===== config.mk =====
export PLATFORM = ihp-sg13g2
export DESIGN_NAME = alu_exec_unit
export DESIGN_NICKNAME = d
export VERILOG_FILES = /design/src/rtl/alu_exec_unit.sv
export SDC_FILE = /design/constraint.sdc
export NUM_CORES = 1
export LEC_CHECK = 0
export BUFFER_PORTS_ARGS = -buffer_cell sg13g2_buf_2
export CAP_MARGIN = 10
export CORE_ASPECT_RATIO = 1.4
export CORE_MARGIN = 20
export CORE_UTILIZATION = 65
export DETAILED_ROUTE_END_ITERATION = 8
export HOLD_SLACK_MARGIN = 0.1
export PLACE_DENSITY = 0.87
export RECOVER_POWER = 100
export SLEW_MARGIN = 25
export SYNTH_ARGS = -nofsm -noshare
export SYNTH_HDL_FRONTEND = slang
export SYNTH_SLANG_ARGS = --single-unit

===== constraint.sdc =====
create_clock -name clock -period 3.6 [get_ports clock]
set_input_delay 0.36 -clock clock [delete_from_list [all_inputs] [get_ports clock]]
set_output_delay 0.36 -clock clock [all_outputs]
set_load 0.02 [all_outputs]

===== src/rtl/alu_exec_unit.sv =====
// Sequenced 8-bit ALU with accumulator y and store register r, driving the display nibbles.
// Optional build macro ALU_UNDO_EN adds an undo input that restores {y, flags} from a shadow copy.
module alu_exec_unit #(
   parameter logic [7:0] RESET_Y = 8'h00,
   parameter logic [7:0] RESET_R = 8'h00
) (
   input  logic       clock,
   input  logic       reset,
   input  logic [7:0] a,
   input  logic [3:0] sel,
   input  logic       go,
   input  logic       load,
`ifdef ALU_UNDO_EN
   input  logic       undo,
`endif
   output logic [7:0] y,
   output logic [3:0] upper_y,
   output logic [3:0] lower_y,
   output logic       carry,
   output logic       zero,
   output logic       neg,
   output logic       busy,
   output logic       done
);

   typedef enum logic [1:0] {IDLE, CAP, EXEC, WB} state_t;

   state_t     state, state_nxt;
   logic       go_q, load_q;
   logic       go_rise, load_rise;
   logic [7:0] opa, r;
   logic [3:0] opc;
   logic [8:0] res, alu_res;

   assign go_rise   = go & ~go_q;
   assign load_rise = load & ~load_q;
   assign upper_y   = y[7:4];
   assign lower_y   = y[3:0];

`ifdef ALU_UNDO_EN
   logic       undo_q, undo_rise, undo_v;
   logic [7:0] sh_y;
   logic       sh_c, sh_z, sh_n;
   assign undo_rise = undo & ~undo_q;
`endif

   // State register
   always_ff @(posedge clock or negedge reset) begin
      if (!reset) state <= IDLE;
      else        state <= state_nxt;
   end

   // Next-state logic; load has priority over go in IDLE
   always_comb begin
      state_nxt = state;
      case (state)
         IDLE: if (!load_rise && go_rise) state_nxt = CAP;
         CAP:  state_nxt = EXEC;
         EXEC: state_nxt = WB;
         WB:   state_nxt = IDLE;
         default: state_nxt = IDLE;
      endcase
   end

   // Outputs
   always_comb begin
      busy = (state != IDLE);
      done = (state == WB);
   end

   // Bit 8 carries the carry/borrow flag for ops that define one, 0 otherwise
   always_comb begin
      alu_res = 9'd0;
      case (opc)
         4'd0:  alu_res = {1'b0, y} + {1'b0, opa};
         4'd1,
         4'd4:  alu_res = {1'b0, y} - {1'b0, opa};
         4'd2:  alu_res = {y[7], y[6:0], 1'b0};
         4'd3:  alu_res = {y[0], 1'b0, y[7:1]};
         4'd5:  alu_res = {1'b0, y & opa};
         4'd6:  alu_res = {1'b0, y | opa};
         4'd7:  alu_res = {1'b0, y ^ opa};
         4'd8:  alu_res = {1'b0, ~(y & opa)};
         4'd9:  alu_res = {1'b0, ~(y | opa)};
         4'd10: alu_res = {1'b0, ~(y ^ opa)};
         4'd11: alu_res = {1'b0, ~opa};
         4'd12: alu_res = {1'b0, ~y};
         4'd13: alu_res = {(y != 8'd0), 8'd0 - y};
         4'd14: alu_res = {1'b0, y};
         4'd15: alu_res = {1'b0, r};
         default: alu_res = 9'd0;
      endcase
   end

   always_ff @(posedge clock or negedge reset) begin
      if (!reset) begin
         go_q   <= 1'b0;
         load_q <= 1'b0;
         opa    <= 8'd0;
         opc    <= 4'd0;
         res    <= 9'd0;
         y      <= RESET_Y;
         r      <= RESET_R;
         carry  <= 1'b0;
         zero   <= 1'b0;
         neg    <= 1'b0;
`ifdef ALU_UNDO_EN
         undo_q <= 1'b0;
         undo_v <= 1'b0;
         sh_y   <= 8'd0;
         sh_c   <= 1'b0;
         sh_z   <= 1'b0;
         sh_n   <= 1'b0;
`endif
      end else begin
         go_q   <= go;
         load_q <= load;
`ifdef ALU_UNDO_EN
         undo_q <= undo;
`endif
         case (state)
            IDLE: begin
               if (load_rise) begin
                  y    <= a;
                  zero <= (a == 8'd0);
                  neg  <= a[7];
`ifdef ALU_UNDO_EN
                  {sh_y, sh_c, sh_z, sh_n} <= {y, carry, zero, neg};
                  undo_v <= 1'b1;
`endif
               end else if (go_rise) begin
                  opa <= a;
                  opc <= sel;
               end
`ifdef ALU_UNDO_EN
               else if (undo_rise && undo_v) begin
                  {y, carry, zero, neg} <= {sh_y, sh_c, sh_z, sh_n};
                  undo_v <= 1'b0;
               end
`endif
            end
            EXEC: res <= alu_res;
            WB: begin
`ifdef ALU_UNDO_EN
               {sh_y, sh_c, sh_z, sh_n} <= {y, carry, zero, neg};
               undo_v <= 1'b1;
`endif
               case (opc)
                  4'd14: r <= y;
                  4'd4: begin
                     carry <= res[8];
                     zero  <= (res[7:0] == 8'd0);
                     neg   <= res[7];
                  end
                  default: begin
                     if (opc == 4'd15) r <= y;
                     y     <= res[7:0];
                     carry <= res[8];
                     zero  <= (res[7:0] == 8'd0);
                     neg   <= res[7];
                  end
               endcase
            end
            default: ;
         endcase
      end
   end

endmodule

==> results_dict.tcl, run 1 <==
set metrics [dict create \
    status "complete, no violations" \
    layout_min_cycle_time_ns 2.09 \
    ctsHoldBuffers 0 \
    grt_pass1_vias 3670 \
    rrSetupSlack_ns 1.51 \
    synthesis.nets 522 \
    path_max_fanout 7 \
    hold_slack_ns 0.224 \
    syn2layout_area_growth_pct 4.48 \
    finalClockSkew_ns 0.00871 \
    drv_fanout 0 \
    cts_setup_buffers 0 \
    max_slew_margin_pct 78.6 \
    rsz0062_at_grt "no" \
    slew_violations 0 \
    drtIter0Drc 399 \
    worst_pin_slew_ns 0.537 \
    criticalPathCategory "reg2reg" \
    synth_top_area_share_pct 32.0 \
    ys_seq_area_share_pct 32.0 \
    holdPathEnd "go_q$_DFF_PN0_" \
    clk_latency_ns 0.23 \
    grt_pass1_wl_mm 24.8 \
    holdPathStages 1 \
    numPortBuffers 36 \
    finalCritPeriodShare_pct 58.1 \
    nets 564 \
    hp-class "in2reg" \
    synth_area_mm2 0.00673 \
    crit_path_frequent_cell "o21ai_1" \
    num_io_pins 37 \
    syn-instance-count 506 \
    crit_required_ns 3.70 \
    start_util_pct 67.2 \
    final_cell_mix "78 x buf_1, 57 x o21ai_1, 54 x nand2_1" \
    die_h_um 160 \
    rr_endpoint "res[8]$_DFFE_PN0P_" \
    endpoint_kind "flip-flop" \
    slowest_stage "nand2_1" \
    antenna_cells 0 \
    hold_viol_final 0 \
    yosys-top-cells-area "dfrbpq_1 32%, mux2_1 9.2%, o21ai_1 7.7%, nand2_1 5.7%, buf_1 5.5%" \
    tapCellCount 0 \
    dp_hpwl_mm 12.3 \
    synth_seq_cells 44 \
    avgRoutedWirePerCell_um 28.1 \
    worstRegToRegCells 10 \
    final_common_cell "buf_1" \
    maxCapViolCount 0 \
    clk_pin_slew_ns 0.05 \
    hold_start "go" \
    totalWireLength_mm 15.5 \
    antenna_found_initial 0 \
    drc_errors 0 \
    dieArea_mm2 0.0202 \
    path_cells "xor2_1 -> nand2_1 -> a21o_1 -> o21ai_1 -> a22oi_1 -> nor4_1 -> nor3_1 -> or4_1 -> and4_1 -> o21ai_1" \
    vias 3976 \
    cts-htree-levels 3 \
    layout-drive-gt1-share_pct 3.82 \
    avgSynthCellArea_um2 13.3 \
    grt_use_total_pct 10.8 \
    via_per_inst 7.23 \
    grt_max_degree 9 \
    synth_top_cell_by_area "dfrbpq_1" \
    die_x_um 126 \
    clock-sinks 44 \
    wl_metal2_mm 7.69 \
    gp_congestion 0.514 \
    wl_metal4_mm 1.67 \
    ant_nets 0 \
    fmax_ghz 0.478 \
    cts_tree "built" \
    rows 31 \
    startpoint_type "flip-flop" \
    tns_ns 0 \
    cts.repair.resized 0 \
    clock-root-buffer "buf_4" \
    cp.arrival_ns 2.19 \
    core_mm2 0.0100 \
    cts_buffers 9 \
    detailedRoute.firstPassIterationCount 4 \
    clk_path_buf_depth 2 \
    yosysUniqueCellTypes 31 \
    setup_violations 0 \
    globalRoute.totalOverflow 0 \
    metal3WireLength_mm 6.11 \
    regToRegStartpoint "opc[2]$_DFFE_PN0P_" \
    max_stage_delay_ns 0.28 \
    ys.warnings.count 1 \
]
## kinds of logic (layout without fill, tap and decap cells)
| kind of cell | count (synthesis) | after routing | share of synthesized area [%] |
|---|---|---|---|
| AND/OR/NAND/NOR | 206 | 206 | 26.4 |
| AO/OA/AOI/OAI | 120 | 120 | 18.0 |
| buffers and inverters | 77 | 121 | 8.95 |
| flip-flops | 44 | 44 | 32.0 |
| multiplexers | 34 | 34 | 9.17 |
| XOR/XNOR | 25 | 25 | 5.39 |
## area by class of cell
type                       count  area, um2
multi-input combinational    385       3950
fill                         521       2980
sequential                    44       2160
timing repair buffer          90        675
clock buffer                   9        131
inverter                      18       98.0
clock inverter                 4       21.8
## Yosys cell counts, drive strengths merged
cell and n:
mux2 34, nor2 46, nor2b 12, a21oi 29, or2 7, a22oi 14, nand4 5, and4 3
buf 59, nand3b 4, xor2 5, dfrbpq 44, a21o 5, nor3 20, inv 18, nand3 23
nand2b 15, o21ai 57, a221oi 15, nand2 54, and2 8, or4 3, xnor2 20, nor4 6
## per-layer routing
| layer | part of all wire (%) | GRT usage, % | vias up |
|---|---|---|---|
| Metal5 | 0.065 | 0 | - |
| Metal3 | 39 | 14.2 | 279 |
| Metal1 | - | - | 1863 |
| Metal4 | 11 | 0.783 | 4 |
| Metal2 | 50 | 30.0 | 1830 |
## how the worst max path moves through the flow
stage	slack, ns	depth (start not counted)	end	from
4_1_cts	1.62	10	res[8]$_DFFE_PN0P_	opc[2]$_DFFE_PN0P_
3_5_place_dp	1.64	10	res[8]$_DFFE_PN0P_	opc[2]$_DFFE_PN0P_
2_1_floorplan	1.86	11	res[8]$_DFFE_PN0P_	opc[0]$_DFFE_PN0P_
3_3_place_gp	1.79	10	res[8]$_DFFE_PN0P_	opc[2]$_DFFE_PN0P_
5_1_grt	1.36	10	res[8]$_DFFE_PN0P_	opc[2]$_DFFE_PN0P_
6_report	1.51	10	res[8]$_DFFE_PN0P_	opc[2]$_DFFE_PN0P_
## state kept, by name, summed over array words and instances, names as in the netlist, 2 cells and up
| signal | cells |
|---|---|
| res | 9 |
| opa | 8 |
| r | 8 |
| y | 8 |
| opc | 4 |
| state | 2 |
## stage by stage
stage	worst slack [ns]	instance area (um2)	cells	util, %
6_report	1.51	7030	550	70.2
2_1_floorplan	1.86	6730	506	-
4_1_cts	1.62	7090	550	70.9
5_1_grt	1.36	7030	550	70.2
3_5_place_dp	1.64	6940	537	69.3
3_3_place_gp	1.79	6940	537	69.3
## critical path: cells and delay by family, from the launching register on
family           cells  cell delay, ns
XOR/XNOR             1            0.27
AND/OR/NAND/NOR      5            0.89
flip-flops           1            0.24
AO/OA/AOI/OAI        4            0.56
Power of run 1 is left out: the tool's default activity adds up to more than one toggle a clock period on the data nets, which glitch-free logic cannot reach.
==> inputs of run 2 (changes only) <==
CORE_UTILIZATION = 61   (was 65)
PLACE_DENSITY = 0.82   (was 0.87)
clock period = 2.1 ns   (was 3.6 ns; I/O delays follow)
==> results_dict.tcl, run 2 (synthesis gave the netlist of run 1 again) <==
set metrics [dict create \
    globalRoute.totalOverflow 0 \
    vias 3969 \
    ant_nets 0 \
    via_per_inst 7.15 \
    largest_register_ffs 9 \
    status "complete, no violations" \
    final_cell_mix "79 x buf_1, 57 x o21ai_1, 53 x nand2_1" \
    clock-sinks 44 \
    layout_min_cycle_time_ns 2.01 \
    worst_pin_slew_ns 0.545 \
    grt_pass1_vias 3662 \
    criticalPathCategory "reg2reg" \
    cts.repair.resized 0 \
    tapCellCount 0 \
    final-instance-count-excl-fill 555 \
    endpoint_kind "flip-flop" \
    path_max_fanout 7 \
    slowest_stage "nor3_1" \
    drtIter0Drc 336 \
    crit_required_ns 2.22 \
    n_fill_cell 567 \
    detailedRoute.firstPassIterationCount 5 \
    avgRoutedWirePerCell_um 28.0 \
    finalClockSkew_ns 0.0113 \
    die_h_um 164 \
    cts_tree "built" \
    final_common_cell "buf_1" \
    rsz0062_at_grt "no" \
    clk_path_buf_depth 2 \
    top_register "res" \
    path_cells "nor3_1 -> a22oi_1 -> xnor2_1 -> a21o_1 -> o21ai_1 -> nor3_1 -> nor3_2 -> or4_1 -> and4_1 -> o21ai_1" \
    wl_metal2_mm 7.64 \
    crit_family "simple AND/OR/NAND/NOR gates" \
    clock-root-buffer "buf_4" \
    timing.critical_path.buf_inv 0 \
    maxCapViolCount 0 \
    slew_violations 0 \
    antenna_cells 0 \
    finalCritPeriodShare_pct 95.8 \
    cp.arrival_ns 2.13 \
    setup_violations 0 \
    gp_congestion 0.498 \
    grt_max_degree 9 \
    drc_errors 0 \
    num_io_pins 37 \
    drv_fanout 0 \
    startpoint_type "flip-flop" \
    nets 569 \
    wl_metal4_mm 1.67 \
    max_slew_margin_pct 78.3 \
    totalWireLength_mm 15.5 \
    metal3WireLength_mm 6.20 \
    dp_hpwl_mm 12.1 \
    grt_use_total_pct 10.3 \
    hp-class "in2reg" \
    clk_latency_ns 0.24 \
    layout-drive-gt1-share_pct 4.68 \
    cts-htree-levels 3 \
    dieArea_mm2 0.0211 \
    rows 32 \
    core_mm2 0.0107 \
    hold_viol_final 0 \
    grt_pass1_wl_mm 24.4 \
    die_x_um 129 \
    cts_buffers 9 \
    start_util_pct 63.0 \
    numPortBuffers 36 \
    tns_ns 0 \
    post-place-cells 539 \
    antenna_found_initial 0 \
    syn2layout_area_growth_pct 5.66 \
    max_stage_delay_ns 0.28 \
    fmax_ghz 0.497 \
    clk_pin_slew_ns 0.05 \
]
==> run 2: path summary, 6_finish.rpt <==
| path | startpoint | endpoint | slack [ns] | cells after the start |
|---|---|---|---|---|
| max in group asynchronous | reset | r[2]$_DFFE_PN0P_ | 1.17 | 4 |
| min | sel[1] | opc[1]$_DFFE_PN0P_ | 0.17 | 2 |
| min reg2reg | state[0]$_DFFE_PN0P_ | state[1]$_DFFE_PN0P_ | 0.31 | 1 |
| min in group asynchronous | reset | load_q$_DFF_PN0_ | 0.21 | 1 |
| max | opa[0]$_DFFE_PN0P_ | res[8]$_DFFE_PN0P_ | 0.09 | 10 |
| max reg2reg | opa[0]$_DFFE_PN0P_ | res[8]$_DFFE_PN0P_ | 0.09 | 10 |
==> run 2: area by class of cell <==
cell class                      count  area (um2)  area share, %
Multi-Input combinational cell    385        3970           55.8
Sequential cell                    44        2160           30.3
Timing Repair Buffer               95         733           10.3
Clock buffer                        9         131           1.84
Inverter                           18        98.0           1.38
Clock inverter                      4        21.8          0.306
==> run 2: routing by layer <==
metal / vias up / part of all wire [%] / global-route usage, %
Metal4: 5 / 11 / 0.821
Metal2: 1826 / 49 / 27.8
Metal3: 268 / 40 / 14.2
Metal5: - / 0.15 / 0
Metal1: 1870 / - / -
==> run 2: repair_timing <==
| item | 4_1_cts | 5_1_grt |
|---|---|---|
| setup buffers | 0 | 1 |
| endpoints found under the hold margin | 2 | 0 |
| setup endpoints to repair | 0 | 1 |
| hold buffers | 2 | 0 |
==> run 2: per-stage QoR <==
stage	hold slack (ns)	area [um2]	utilization (%)	setup slack, ns
after global placement	0.301	6960	65.1	0.225
after CTS	0.158	7150	66.9	0.0946
final	0.170	7110	66.5	0.0883
after global routing	0.148	7110	66.5	0.0327
after floorplan	0.242	6730	-	0.356
after detailed placement	0.305	6960	65.1	0.0760
Power of run 2 is left out for the same reason.
